==> config.mk <==
export PLATFORM = asap7
export DESIGN_NAME = wb_rr_arbiter
export DESIGN_NICKNAME = d
export VERILOG_FILES = /design/src/rtl/wb_arb_pkg.sv /design/src/rtl/wb_arb_timeout.sv /design/src/rtl/wb_rr_arbiter.sv
export SDC_FILE = /design/constraint.sdc
export NUM_CORES = 1
export LEC_CHECK = 0
export ABC_AREA = 1
export BUFFER_PORTS_ARGS = -buffer_cell BUFx2_ASAP7_75t_R
export CAP_MARGIN = 25
export CORE_MARGIN = 1
export CORE_UTILIZATION = 34
export CORNER = TC
export DETAILED_ROUTE_END_ITERATION = 12
export PLACE_DENSITY_LB_ADDON = 0.08
export SLEW_MARGIN = 10
export SYNTH_ARGS = -nofsm -noshare
export SYNTH_HDL_FRONTEND = slang
export SYNTH_HIERARCHICAL = 1
export SYNTH_MINIMUM_KEEP_SIZE = 0
export SYNTH_SLANG_ARGS = --single-unit
==> constraint.sdc <==
# times in ps, capacitances in fF
create_clock -name clk -period 310 [get_ports clk]
set_input_delay 31 -clock clk [delete_from_list [all_inputs] [get_ports clk]]
set_output_delay 31 -clock clk [all_outputs]
set_load 1 [all_outputs]
==> src/rtl/wb_arb_pkg.sv <==
// Shared definitions for the two-master Wishbone round-robin arbiter.
//   - arb_state_e : arbiter FSM states (idle, master 0 owns, master 1 owns)
//   - ARB_*_DEFAULT : default address/data widths and timeout length
package wb_arb_pkg;

    localparam int unsigned ARB_AW_DEFAULT      = 16;
    localparam int unsigned ARB_DW_DEFAULT      = 8;
    localparam int unsigned ARB_TIMEOUT_DEFAULT = 16;

    typedef enum logic [1:0] {
        ARB_IDLE = 2'd0,
        ARB_OWN0 = 2'd1,
        ARB_OWN1 = 2'd2
    } arb_state_e;

endpackage

==> src/rtl/wb_arb_timeout.sv <==
// Bus-owner watchdog for wb_rr_arbiter. Compiled only when ARB_TIMEOUT_EN is defined.
// Counts cycles in which the owner strobes without an ack. Once the count has reached
// TIMEOUT-1 and the owner is still waiting, expired is raised for that cycle.
// Ports:
//   clk        in  system clock
//   reset_n    in  asynchronous active-low reset, clears the count
//   active     in  owner has cyc and stb high
//   ack        in  shared-bus ack
//   gnt_change in  grant moves on the next edge, restart counting
//   expired    out owner has waited too long; abort this cycle
`ifdef ARB_TIMEOUT_EN
module wb_arb_timeout
    import wb_arb_pkg::*;
#(
    parameter int unsigned TIMEOUT = ARB_TIMEOUT_DEFAULT
) (
    input  logic clk,
    input  logic reset_n,
    input  logic active,
    input  logic ack,
    input  logic gnt_change,
    output logic expired
);

    localparam int unsigned CW = (TIMEOUT > 1) ? $clog2(TIMEOUT) : 1;
    localparam logic [CW-1:0] LAST = CW'(TIMEOUT - 1);

    logic [CW-1:0] count_q, count_d;

    assign expired = active & ~ack & (count_q == LAST);

    always_comb begin
        count_d = count_q;
        if (!active || ack || gnt_change) begin
            count_d = '0;
        end else if (count_q != LAST) begin
            count_d = count_q + 1'b1;
        end
    end

    always_ff @(posedge clk or negedge reset_n) begin
        if (!reset_n) begin
            count_q <= '0;
        end else begin
            count_q <= count_d;
        end
    end

endmodule
`endif

==> src/rtl/wb_rr_arbiter.sv <==
// Two-master Wishbone round-robin arbiter in front of a shared slave bus.
// The grant is registered and held while the owner keeps cyc high. The owner's
// adr/dat/we/stb/cyc are muxed onto the shared bus and the slave ack is returned
// to the owner only. Slave read data does not pass through this block.
// Optional feature macro: ARB_TIMEOUT_EN adds a stall watchdog that aborts the
// owner with a one-cycle err pulse after TIMEOUT cycles of stb without ack.
// Ports:
//   clk, reset_n                     clock, asynchronous active-low reset
//   m0_*_i / m1_*_i                  master adr, dat, we, stb, cyc
//   m0_ack_o, m1_ack_o               ack to the owning master
//   m0_err_o, m1_err_o               timeout abort (tied 0 without ARB_TIMEOUT_EN)
//   s_adr_o .. s_cyc_o               shared bus outputs
//   s_ack_i                          OR of all slave acks
//   gnt_o                            one-hot owner, 00 when idle
module wb_rr_arbiter
    import wb_arb_pkg::*;
#(
    parameter int unsigned AW      = ARB_AW_DEFAULT,
    parameter int unsigned DW      = ARB_DW_DEFAULT,
    parameter int unsigned TIMEOUT = ARB_TIMEOUT_DEFAULT
) (
    input  logic          clk,
    input  logic          reset_n,
    input  logic [AW-1:0] m0_adr_i,
    input  logic [DW-1:0] m0_dat_i,
    input  logic          m0_we_i,
    input  logic          m0_stb_i,
    input  logic          m0_cyc_i,
    output logic          m0_ack_o,
    output logic          m0_err_o,
    input  logic [AW-1:0] m1_adr_i,
    input  logic [DW-1:0] m1_dat_i,
    input  logic          m1_we_i,
    input  logic          m1_stb_i,
    input  logic          m1_cyc_i,
    output logic          m1_ack_o,
    output logic          m1_err_o,
    output logic [AW-1:0] s_adr_o,
    output logic [DW-1:0] s_dat_o,
    output logic          s_we_o,
    output logic          s_stb_o,
    output logic          s_cyc_o,
    input  logic          s_ack_i,
    output logic [1:0]    gnt_o
);

    arb_state_e state_q, state_d;
    logic       last_gnt_q, last_gnt_d;  // index of the master granted most recently
    logic       req0, req1;
    logic       expired;

`ifdef ARB_TIMEOUT_EN
    // A master aborted by the watchdog stays masked until it drops cyc.
    logic blk0_q, blk1_q;
    logic owner_active;
    logic gnt_change;

    assign req0 = m0_cyc_i & ~blk0_q;
    assign req1 = m1_cyc_i & ~blk1_q;

    assign owner_active = ((state_q == ARB_OWN0) & m0_cyc_i & m0_stb_i)
                        | ((state_q == ARB_OWN1) & m1_cyc_i & m1_stb_i);
    assign gnt_change   = (state_d != state_q);

    wb_arb_timeout #(
        .TIMEOUT (TIMEOUT)
    ) u_timeout (
        .clk        (clk),
        .reset_n    (reset_n),
        .active     (owner_active),
        .ack        (s_ack_i),
        .gnt_change (gnt_change),
        .expired    (expired)
    );

    always_ff @(posedge clk or negedge reset_n) begin
        if (!reset_n) begin
            blk0_q <= 1'b0;
            blk1_q <= 1'b0;
        end else begin
            blk0_q <= (blk0_q | (expired & (state_q == ARB_OWN0))) & m0_cyc_i;
            blk1_q <= (blk1_q | (expired & (state_q == ARB_OWN1))) & m1_cyc_i;
        end
    end
`else
    logic unused_timeout;

    assign req0           = m0_cyc_i;
    assign req1           = m1_cyc_i;
    assign expired        = 1'b0;
    assign unused_timeout = ^TIMEOUT;
`endif

    always_comb begin
        state_d    = state_q;
        last_gnt_d = last_gnt_q;
        unique case (state_q)
            ARB_IDLE: begin
                if (req0 && req1) begin
                    state_d = last_gnt_q ? ARB_OWN0 : ARB_OWN1;
                end else if (req0) begin
                    state_d = ARB_OWN0;
                end else if (req1) begin
                    state_d = ARB_OWN1;
                end
            end
            // Hand over directly to a waiting master: no idle cycle in between.
            ARB_OWN0: begin
                if (!m0_cyc_i || expired) begin
                    state_d = req1 ? ARB_OWN1 : ARB_IDLE;
                end
            end
            ARB_OWN1: begin
                if (!m1_cyc_i || expired) begin
                    state_d = req0 ? ARB_OWN0 : ARB_IDLE;
                end
            end
            default: state_d = ARB_IDLE;
        endcase
        if (state_d == ARB_OWN0 && state_q != ARB_OWN0) begin
            last_gnt_d = 1'b0;
        end else if (state_d == ARB_OWN1 && state_q != ARB_OWN1) begin
            last_gnt_d = 1'b1;
        end
    end

    always_ff @(posedge clk or negedge reset_n) begin
        if (!reset_n) begin
            state_q    <= ARB_IDLE;
            last_gnt_q <= 1'b1;
        end else begin
            state_q    <= state_d;
            last_gnt_q <= last_gnt_d;
        end
    end

    // Shared-bus mux, combinational from the registered grant.
    always_comb begin
        s_adr_o = '0;
        s_dat_o = '0;
        s_we_o  = 1'b0;
        s_stb_o = 1'b0;
        s_cyc_o = 1'b0;
        unique case (state_q)
            ARB_OWN0: begin
                s_adr_o = m0_adr_i;
                s_dat_o = m0_dat_i;
                s_we_o  = m0_we_i;
                s_cyc_o = m0_cyc_i & ~expired;
                s_stb_o = m0_cyc_i & m0_stb_i & ~expired;
            end
            ARB_OWN1: begin
                s_adr_o = m1_adr_i;
                s_dat_o = m1_dat_i;
                s_we_o  = m1_we_i;
                s_cyc_o = m1_cyc_i & ~expired;
                s_stb_o = m1_cyc_i & m1_stb_i & ~expired;
            end
            default: ;
        endcase
    end

    assign gnt_o    = {state_q == ARB_OWN1, state_q == ARB_OWN0};
    assign m0_ack_o = s_ack_i & gnt_o[0] & m0_stb_i;
    assign m1_ack_o = s_ack_i & gnt_o[1] & m1_stb_i;
    assign m0_err_o = expired & gnt_o[0];
    assign m1_err_o = expired & gnt_o[1];

endmodule

== Word-level counts from Yosys, hierarchy flattened ==
Index checks and enable logic that the tools add are counted.
Cells by class
  multiplexer cells: 16
  reductions and logical operators: 5
  equality and inequality tests: 6
  bitwise logic cells: 6
Operators with widths (count)
  16-bit one-hot mux with 2 select lines: 1
  8-bit one-hot mux with 2 select lines: 1
  2-bit 2-to-1 mux: 7
  1-bit AND: 6
  1-bit one-hot mux with 2 select lines: 3
  2-bit one-hot mux with 3 select lines: 1
  2-bit by 1-bit == test with 1-bit output, second input constant: 2
  2-bit == test, second input constant: 2
  1-bit logical AND: 3
  1-bit 2-to-1 mux: 3
  2-bit zero test: 1
  2-bit by 1-bit != test with 1-bit output, second input constant: 1
  2-bit != test, second input constant: 1
  2-bit nonzero test: 1
Word-level totals
  register bits: 3
  bits of input ports: 57
  word-level logic and storage cells: 35
  output and inout port bits: 33

== Longest topological paths before layout ==
Gate-level depths: netlist of run 1.
  depth in word-level cells: 8
  depth in mapped cells: 6
  gate-level depth less buffers: 5

== Worst setup path before layout of run 1 ==
No wires, ideal clock.
  path type: reg2out
  start: reg state_q[0]
  end: out s_adr_o[0]
  setup slack: 101.8 ps
  data arrival time: 177.2 ps
  stages on the path, launching flop included: 6
  path buffers: 2
  data required time: 279.0 ps
  cells stage by stage: DFFASRHQNx1 -> INVx3 -> NOR2x2 -> BUFx6f -> BUFx12f -> AO22x2
On the way
  cells in the longest elaborated chain, start to end: 2
  elaborated cells between the ends (all ways): 3
  those cells by class: 2 x eq/ne; 1 x mux
RTL lines
  start, declared: RTL line wb_rr_arbiter.sv:47  | arb_state_e state_q, state_d;
  start signal, assigned: RTL line wb_rr_arbiter.sv:132  | state_q <= state_d;
  2-bit == test / 2-bit by 1-bit == test with 1-bit output (equally long branches): RTL line wb_rr_arbiter.sv:144  | unique case (state_q)
  16-bit one-hot mux with 2 select lines (*): RTL line wb_rr_arbiter.sv:144
  end, declared: RTL line wb_rr_arbiter.sv:38  | output logic [AW-1:0] s_adr_o,
Mark *: on every way between the ends. The rest lies on a longest branch, timed or not.

== Worst setup path in the final report of run 1 ==
  start: reg state_q[1]
  end: out s_stb_o
On the way
  cells in the longest elaborated chain, start to end: 2
  elaborated cells between the ends (all ways): 3
  those cells by class: 2 x eq/ne; 1 x mux
RTL lines
  2-bit == test / 2-bit by 1-bit == test with 1-bit output (equally long branches): RTL line wb_rr_arbiter.sv:144
  1-bit one-hot mux with 2 select lines (*): RTL line wb_rr_arbiter.sv:144
  end, declared: RTL line wb_rr_arbiter.sv:41  | output logic s_stb_o,
Marked as above.

==> metrics.md, run 1 <==
| Metric | Value |
|---|---|
| Nets | 204 |
| Fin area | 14.5 um^2 |
| PortBufs | 87 |
| M3 Use GR | 11.8% |
| M2 Use GR | 12.6% |
| Hpwl dp | 249 um |
| Seq/Total Area, Yosys | 15.0% |
| CP Capture Type | output pin |
| Number of CTS-inserted buffers | 3 |
| Setup TNS | 0 ps |
| Die Width | 6.72 um |
| Crit-path max FO | 28 |
| Die height | 6.72 um |
| Top-level port count | 90 |
| Clock slew at reported path FFs | 9 ps |
| Ant. Diodes | 0 |
| Final setup viols | 0 |
| Synth Area per Inst | 0.131 um^2 |
| Detail Route Antenna Nets | 0 |
| Number of global-route vias before repair | 1017 |
| DP Area | 14.2 um^2 |
| Post-synth top area cell | AO22x2 |
| Netlist Area Pre-Place | 7.58 um^2 |
| Synth area leaders | AO22x2 37%, DFFASRHQNx1 15%, AO22x1 10% |
| Yosys warns | 32 |
| Fillers | 142 |
| Placed Cells | 175 |
| H-tree depth | 1 |
| Commonest non-fill, non-tap cells in the layout | 92 x BUFx2, 19 x AO22x2, 7 x AND3x1 |
| M4 Usage GRT | 3.89% |
| CTS tree | done |
| Initial core utilization | 35.6% |
| Synthesis-to-finish area growth | 91.7% |
| Relative slew margins | 72.1% |
| Crit path launch type | flip-flop |
| Global-route wire length before repair | 406 um |
| Tcrit/Tclk final | 91.0% |
| Routability congestion estimate | 0.488 |
| Remaining Overflow, GRT | 0 |
| Core ar. | 21.3 um^2 |
| Worst-margin pin slew | 89.2 ps |
| Commonest non-fill, non-tap cell in the layout | BUFx2 |
| DRT iter0 DRCs | 26 |
| RSZ-0062 raised after global routing | no |
| Fin. max-slew vios | 0 |
| Outcome | finished, final reports clean |
| Max clock buf depth | 2 |
| Pre-antenna DRT Iters | 2 |
| Worst path required time | 279 ps |
| Clock Sinks | 3 |
| PostCTS Resize Cnt | 0 |
| # DRC | 0 |
| CTS root buf | BUFx2 |
| Max cap viols | 0 |
| Setup Skew | 1.24 ps |
| Total vias in the final route | 1017 |
| Die Area | 45.2 um^2 |
| Post-route minimum period | 282 ps |
| Final Hold Fails | 0 |
| Mapped Cells | 58 |
| Cell Count, Final, Fillers Out | 180 |
| Max Freq | 3.55 GHz |
| Worst r2r src | state_q[0]$_DFF_PN0_ |
| Largest net degree at the start of global routing | 30 |
| Total track usage | 7.12% |
| Insertion delay to the later sink of the worst-skew pair | 35 ps |
| Leak | 11.9 nW |
| Worst setup path class | flip-flop to output pin |
| WP data arrival | 251 ps |
| Drt via density | 5.65 |
| Setup bufs post-CTS | 0 |
| Max rail drop VDD | 0.00338 V |
| Post-synth top area share | 36.5% |
| Yosys cell types | 18 |
| Pwr Density | 12300 mW/mm^2 |
| #FFs+latches synth | 3 |
| Wire length per cell | 1.58 um |
| GR peak layer | M2 |
| Tightest Hold Check Type | primary input to async pin |
| Row Count | 17 |
| Fraction of layout cells with a size suffix above 1 | 80.1% |
| Crit. Startpoint | state_q[1]$_DFF_PN0_ |
| Routed WL | 285 um |
==> cell type report <==
type	count	area [um^2]	area share, %
Sequential cell	3	1.14	7.82
Multi-Input combinational cell	42	5.25	36.1
Tap cell	34	0.991	6.82
Inverter	4	0.233	1.60
Tie cell	5	0.219	1.50
Timing Repair Buffer	88	6.42	44.1
Clock buffer	4	0.292	2.01
==> final timing paths <==
check                      depth (start not counted)  slack, ps                      to
max in group asynchronous                          2        285  last_gnt_q$_DFFE_PN1P_
setup / recovery                                   5         28                 s_stb_o
hold / removal                                     2          3    state_q[1]$_DFF_PN0_
min in group clk                                   3         38  last_gnt_q$_DFFE_PN1P_
setup reg to reg                                   5         94  last_gnt_q$_DFFE_PN1P_
hold reg to reg                                    1         61  last_gnt_q$_DFFE_PN1P_
==> cells in the mapped netlist <==
cell and count:
INVx3 2, AO22x2 19, AO22x1 6, INVx1 2, AND3x1 7, TIEHIx1 1
BUFx6f 2, BUFx12f 1, AOI21x1 1, NOR2x1 1, TIELOx1 1, NOR2x2 2
AO21x1 2, OR2x2 2, BUFx3 2, OAI21x1 2, DFFASRHQNx1 3, BUFx2 2
==> sequential cells by signal (all words and copies together), names as in the netlist <==
name	cells
last_gnt_q	1
state_q	2
==> critical path: stages (launching register included) <==
cell and delay [ps]:
DFFASRHQNx1 77, INVx3 19, NOR2x2 42, AND3x1 38, AO21x1 16, BUFx2 19
==> power breakdown <==
group	total [mW]	internal [mW]	switching, mW	leakage (nW)
Sequential	0.0248	0.0176	0.00725	0.515
Clock	0.0188	0.0128	0.00598	0.273
Combinational	0.136	0.0776	0.0580	11.1
==> metal layers <==
layer,wire length (um),vias to the layer above
M7,0,-
M6,0,0
M5,52,0
M4,46,59
M3,107,107
M2,78,458
M1,-,393
==> logic make-up (layout without fill, tap and decap cells) <==
| logic type | after synthesis | count (layout) | share of synthesized area, % |
|---|---|---|---|
| compound gates | 30 | 30 | 53.8 |
| flops | 3 | 3 | 15.0 |
| other cells | 2 | 5 | 1.15 |
| simple gates | 12 | 12 | 15.4 |
| buf+inv | 11 | 96 | 14.6 |
==> repair_timing <==
action	CTS	global route
endpoints found under the hold margin	3	0
hold buffers	1	0
setup endpoints to repair	0	0
==> metrics by stage <==
step	setup WS (ps)	utilization [%]	hold WS (ps)	power [mW]
floorplan	102	-	4.33	0.121
CTS	29.2	68.2	2.55	0.181
finish	27.9	68.2	2.71	0.179
global route	17.7	68.2	2.07	0.187
detailed placement	67.5	66.5	25.1	0.162
global placement	70.3	66.5	25.1	0.161
No activity file was read; power rests on OpenSTA's default activity.
==> run 2: changes to the inputs <==
CORE_ASPECT_RATIO = 1.4   (was not set)
CORE_UTILIZATION = 30   (was 34)
==> metrics.md, run 2 (synthesis results as in run 1) <==
| Metric | Value |
|---|---|
| Outcome | finished, final reports clean |
| Insertion delay to the later sink of the worst-skew pair | 35 ps (about the same) |
| Number of global-route vias before repair | 1097 (+7.9%) |
| Biggest regs | state_q (2), last_gnt_q (1) |
| Max reg flops | 2 (unchanged) |
| Pre-antenna DRT Iters | 2 (unchanged) |
| CTS tree | done |
| Die Area | 49.7 um^2 (+9.9%) |
| Setup Skew | 1.28 ps (+0.0448 ps) |
| Tcrit/Tclk final | 91.2% (+0.18 points) |
| Final Hold Fails | 0 (unchanged) |
| Final setup viols | 0 (unchanged) |
| Number of CTS-inserted buffers | 3 (unchanged) |
| Commonest non-fill, non-tap cells in the layout | 92 x BUFx2, 19 x AO22x2, 7 x AND3x1 |
| H-tree depth | 1 (unchanged) |
| Remaining Overflow, GRT | 0 (unchanged) |
| Clock slew at reported path FFs | 10 ps (about the same) |
| Largest Register | state_q |
| Tightest Hold Check Type | primary input to async pin |
| Core ar. | 23.9 um^2 (+12%) |
| Post-route minimum period | 283 ps (+0.548 ps) |
| M2 Use GR | 10.8% (-1.8 points) |
| Clock Sinks | 3 (unchanged) |
| Commonest non-fill, non-tap cell in the layout | BUFx2 |
| M3 Use GR | 12.3% (+0.53 points) |
| Largest net degree at the start of global routing | 30 (unchanged) |
| Relative slew margins | 72.4% (+0.24 points) |
| Ant. Diodes | 0 (unchanged) |
| Max cap viols | 0 (unchanged) |
| Fin area | 14.8 um^2 (+1.6%) |
| Global-route wire length before repair | 414 um (+2.0%) |
| R2R Path End | last_gnt_q$_DFFE_PN1P_ |
| Routed WL | 282 um (-1.1%) |
| Drt via density | 5.32 (-5.8%) |
| Max Freq | 3.54 GHz (-0.19%) |
| Hpwl dp | 253 um (+1.7%) |
| DRT iter0 DRCs | 21 (-19%) |
| Max rail drop VDD | 0.00349 V (+3.0%) |
| CP max-delay cell | DFFASRHQNx1 |
| Leak | 11.9 nW (unchanged) |
| Worst path required time | 279 ps (about the same) |
| Initial core utilization | 31.7% (-3.8 points) |
| Wire length per cell | 1.50 um (-5.3%) |
| Total track usage | 6.56% (-0.56 points) |
| # DRC | 0 (unchanged) |
| Worst r2r src | state_q[0]$_DFF_PN0_ |
| Pwr Density | 12100 mW/mm^2 (-1.5%) |
| Fraction of layout cells with a size suffix above 1 | 80.1% (unchanged) |
| PortBufs | 87 (unchanged) |
| Crit-path max FO | 28 (unchanged) |
| Detail Route Antenna Nets | 0 (unchanged) |
| Die Width | 6.25 um (-7.1%) |
| Top-level port count | 90 (unchanged) |
| Crit path launch type | flip-flop |
| Die height | 7.95 um (+18%) |
| Synthesis-to-finish area growth | 94.8% |
| Worst Reg-to-Reg Cells | 5 (unchanged) |
| M4 Usage GRT | 3.45% (-0.44 points) |
| CTS root buf | BUFx2 |
| Worst-margin pin slew | 88.4 ps (-0.761 ps) |
| Worst setup path class | flip-flop to output pin |
| Crit. Startpoint | state_q[1]$_DFF_PN0_ |
| RSZ-0062 raised after global routing | no |
| GR peak layer | M3 |
| Setup TNS | 0 ps (unchanged) |
| Crit-path cells | INVx3 -> NOR2x2 -> AND3x1 -> AO21x1 -> BUFx2 |
| Setup bufs post-CTS | 0 (unchanged) |
| CP Capture Type | output pin |
| Routability congestion estimate | 0.502 (+2.8%) |
| Crit-path max cell delay | 77 ps (about the same) |
| Row Count | 21 (+4) |
| Max clock buf depth | 2 (unchanged) |
| Fin. max-slew vios | 0 (unchanged) |
| Total vias in the final route | 1001 (-1.6%) |
| Nets | 204 (unchanged) |
| DP Area | 14.4 um^2 (+1.6%) |
| WP data arrival | 252 ps (about the same) |
| Reg-to-reg slack, setup | 96 ps (+2 ps) |
## run 2: cell counts in the layout (fill, tap and decap cells not counted)
No cell type changed its count.
## run 2: power breakdown
| part | internal, mW | switching, mW | total (mW) |
|---|---|---|---|
| logic | 0.0776 | 0.0579 | 0.136 |
| registers | 0.0176 | 0.00730 | 0.0249 |
| clock network | 0.0128 | 0.00608 | 0.0189 |
## run 2: critical path: cells and delay by family, from the launching register on
| family | cells | cell delay [ps] |
|---|---|---|
| buffers and inverters | 2 | 37 |
| AO/OA/AOI/OAI | 1 | 16 |
| flip-flops | 1 | 77 |
| AND/OR/NAND/NOR | 2 | 81 |
## run 2: repair_timing
action	4_1_cts	5_1_grt
endpoints found under the hold margin	3	0
resized for setup	0	0
hold buffers	1	0
## run 2: cell type report
type,instances,area (um^2)
clock buffer,4,0.292
fill,152,9.11
multi-input combinational,42,5.25
inverter,4,0.233
sequential,3,1.14
tap,42,1.22
timing repair buffer,88,6.42
tie,5,0.219
## run 2: routing by layer
layer	vias up	wire [um]
M7	-	0
M6	0	0
M1	393	-
M2	457	70
M3	93	107
M4	58	45
M5	0	59
## run 2: worst max path at each step
stage                       endpoint  slack [ps]  cells after the start
after CTS                    s_stb_o          28                      5
after global routing         s_stb_o          19                      5
final                        s_stb_o          27                      5
after detailed placement     s_stb_o          66                      5
after global placement       s_stb_o          70                      5
after floorplan           s_adr_o[0]         102                      5
## run 2: stage by stage
step | cells | total power [mW] | setup WS, ps | util (%) | hold WS, ps
finish | 188 | 0.179 | 27.4 | 61.8 | 2.64
global route | 188 | 0.188 | 18.8 | 61.8 | 1.76
CTS | 188 | 0.182 | 27.9 | 61.8 | 2.73
detailed placement | 183 | 0.162 | 66.0 | 60.3 | 25.4
global placement | 183 | 0.161 | 70.2 | 60.3 | 25.2
floorplan | 61 | 0.121 | 102 | - | 4.33
==> run 3: changes to the inputs <==
CELL_PAD_IN_SITES_DETAIL_PLACEMENT = 0   (was not set)
CELL_PAD_IN_SITES_GLOBAL_PLACEMENT = 1   (was not set)
CORE_UTILIZATION = 21   (was 30)
SYNTH_HIERARCHICAL = not set   (was 1)
SYNTH_MINIMUM_KEEP_SIZE = not set   (was 0)
==> metrics.md, run 3 <==
| Metric | Value |
|---|---|
| Hpwl dp | 263 um (+4.2%) |
| Ant. Diodes | 0 (unchanged) |
| Synth area leaders | AO22x2 37%, DFFASRHQNx1 15%, AO22x1 10% |
| Clock slew at reported path FFs | 9 ps (about the same) |
| CTS tree | done |
| Insertion delay to the later sink of the worst-skew pair | 35 ps (about the same) |
| Adder-Cell Fraction of Synth Area | 0% (unchanged) |
| #FFs+latches synth | 3 (unchanged) |
| Post-synth top area share | 36.5% (unchanged) |
| Fillers | 215 (+41%) |
| Pint | 0.108 mW (about the same) |
| Row Count | 26 (+24%) |
| CTS root buf | BUFx2 |
| Die Width | 7.08 um (+13%) |
| P_sw | 0.0721 mW (+1.1%) |
| Fraction of layout cells with a size suffix above 1 | 80.1% (unchanged) |
| Total vias in the final route | 991 (-1.0%) |
| Max cap viols | 0 (unchanged) |
| Tightest Hold Check Type | primary input to async pin |
| Fin. max-slew vios | 0 (unchanged) |
| Worst path required time | 279 ps (about the same) |
| Max reg flops | 2 (unchanged) |
| Max rail drop VDD | 0.00417 V (+19%) |
| Total track usage | 5.55% (-1.0 points) |
| Post-synth ARST share | 100% (unchanged) |
| Core ar. | 35.3 um^2 (+48%) |
| Ys flop type | DFFASRHQNx1 |
| Routability congestion estimate | 0.485 (-3.5%) |
| Largest family of logic cells by synthesized area | compound AO/OA/AOI/OAI gates |
| Worst setup path class | flip-flop to output pin |
| Mapped Cells | 58 (unchanged) |
| Reg-to-reg slack, setup | 95 ps (-2 ps) |
| Setup Skew | 1.27 ps (-0.0149 ps) |
| Pwr Density | 12000 mW/mm^2 (-1.5%) |
| DP Area | 14.7 um^2 (+2.0%) |
| Outcome | finished, final reports clean |
| Commonest non-fill, non-tap cell in the layout | BUFx2 |
| Number of CTS-inserted buffers | 3 (unchanged) |
| Top-level port count | 90 (unchanged) |
| Relative slew margins | 70.9% (-1.5 points) |
| Setup TNS | 0 ps (unchanged) |
| Synthesis-to-finish area growth | 98.6% |
| Overall power | 0.180 mW (+0.47%) |
| Global-route wire length before repair | 445 um (+7.5%) |
| # DRC | 0 (unchanged) |
| Max clock buf depth | 2 (unchanged) |
| Seq/Total Area, Yosys | 15.0% (unchanged) |
| Wire length per cell | 1.56 um (+3.7%) |
| Clock power frac | 10.5% (about the same) |
| Post-synthesis xor/xnor area fraction | 0% (unchanged) |
| Final Hold Fails | 0 (unchanged) |
| Commonest non-fill, non-tap cells in the layout | 92 x BUFx2, 19 x AO22x2, 7 x AND3x1 |
| Tcrit/Tclk final | 91.4% (+0.21 points) |
| Post-synth top area cell | AO22x2 |
| Top-count cell post-synth | AO22x2 |
| Remaining Overflow, GRT | 0 (unchanged) |
| PortBufs | 87 (unchanged) |
| Crit-path max FO | 28 (unchanged) |
| Leak | 11.9 nW (unchanged) |
| CP Capture Type | output pin |
| Synth cell count leaders | 19 x AO22x2, 7 x AND3x1, 6 x AO22x1 |
| Largest net degree at the start of global routing | 30 (unchanged) |
| Worst-margin pin slew | 93.3 ps (+4.83 ps) |
| Worst Reg-to-Reg Cells | 5 (unchanged) |
| Part of the power in combinational logic | 75.8% (+0.2 points) |
| Nets | 204 (unchanged) |
| Fin area | 15.1 um^2 (+2.0%) |
| H-tree depth | 1 (unchanged) |
| Place WS | 64.9 ps (-1.14 ps) |
| Netlist Area Pre-Place | 7.58 um^2 (unchanged) |
| Die height | 9.11 um (+15%) |
| Pre-antenna DRT Iters | 2 (unchanged) |
| Routed WL | 308 um (+9.2%) |
| Yosys warns | 1 (-97%) |
| Clock Sinks | 3 (unchanged) |
| Synth Area per Inst | 0.131 um^2 (unchanged) |
| Slack of the critical path | 26.7 ps (-0.660 ps) |
| Sequential share of power | 13.8% (about the same) |
| Initial core utilization | 21.5% (-10 points) |
| RSZ-0062 raised after global routing | no |
| Post-route minimum period | 283 ps (+0.660 ps) |
| Sw Share | 40.0% (+0.25 points) |
| Biggest regs | state_q (2), last_gnt_q (1) |
| Max Freq | 3.53 GHz (-0.23%) |
| Yosys cell types | 18 (unchanged) |
| Largest Register | state_q |
| Worst r2r src | state_q[0]$_DFF_PN0_ |
| R2R Path End | last_gnt_q$_DFFE_PN1P_ |
| Final setup viols | 0 (unchanged) |
| Die Area | 64.5 um^2 (+30%) |
| PostCTS Resize Cnt | 0 (unchanged) |
| DRT iter0 DRCs | 13 (-38%) |
| Drt via density | 5.01 (-6.0%) |
| Crit path launch type | flip-flop |
| Number of global-route vias before repair | 1047 (-4.6%) |
| Compound-Gate Fraction of Synth Area | 53.8% (unchanged) |
| Simple-Gate Fraction of Synth Area | 15.4% (unchanged) |
| Detail Route Antenna Nets | 0 (unchanged) |
| WP data arrival | 252 ps (about the same) |
## run 3: power groups by stage
| stage | Combinational (mW) | Clock [mW] | Sequential (mW) |
|---|---|---|---|
| 2_1_floorplan | 0.0961 | 0 | 0.0245 |
| 3_3_place_gp | 0.138 | 0 | 0.0250 |
| 3_5_place_dp | 0.138 | 0 | 0.0251 |
| 4_1_cts | 0.139 | 0.0191 | 0.0249 |
| 5_1_grt | 0.144 | 0.0195 | 0.0253 |
| 6_report | 0.136 | 0.0189 | 0.0248 |
## run 3: through the flow
step	instances	hold WS [ps]	util, %
after floorplan	61	4.33	-
after global placement	193	25.5	41.7
after detailed placement	193	25.5	41.7
after CTS	198	2.69	42.7
after global routing	198	3.29	42.7
final	198	2.77	42.7
## run 3: final cells by class
cell class	count	area, um^2	area share (%)
Clock buffer	4	0.292	1.94
Inverter	4	0.233	1.55
Multi-Input combinational cell	42	5.25	34.9
Sequential cell	3	1.14	7.55
Tap cell	52	1.52	10.1
Tie cell	5	0.219	1.45
Timing Repair Buffer	88	6.42	42.6
## run 3: timing repair
item / 4_1_cts / 5_1_grt
endpoints found under the hold margin: 3 / 0
hold buffers: 1 / 0
setup endpoints to repair: 0 / 0
setup buffers: 0 / 0
## run 3: cell families after synthesis
logic type / after synthesis
AO/OA/AOI/OAI: 30
buffers and inverters: 11
flip-flops: 3
other: 2
AND/OR/NAND/NOR: 12
## run 3: worst max path at each step
stage | start | endpoint | depth (start not counted)
after detailed placement | state_q[1]$_DFF_PN0_ | s_stb_o | 5
after global routing | state_q[1]$_DFF_PN0_ | s_stb_o | 5
after CTS | state_q[1]$_DFF_PN0_ | s_stb_o | 5
after global placement | state_q[1]$_DFF_PN0_ | s_stb_o | 5
after floorplan | state_q[0]$_DFF_PN0_ | s_adr_o[0] | 5
final | state_q[1]$_DFF_PN0_ | s_stb_o | 5
## run 3: layer usage
layer  up-vias  global-route usage, %  wire length [um]  share of wire, %
M7           -                      0                 0                 0
M6           0                      0                 0                 0
M5           0                   5.10                55                18
M4          64                   2.20                37                12
M3          98                   10.4               122                40
M2         436                   9.79                93                30
M1         393                      -                 -                 -
## run 3: worst max-delay path, stage by stage (launching register included)
cell         delay, ps
DFFASRHQNx1         76
INVx3               18
NOR2x2              44
AND3x1              38
AO21x1              16
BUFx2               19
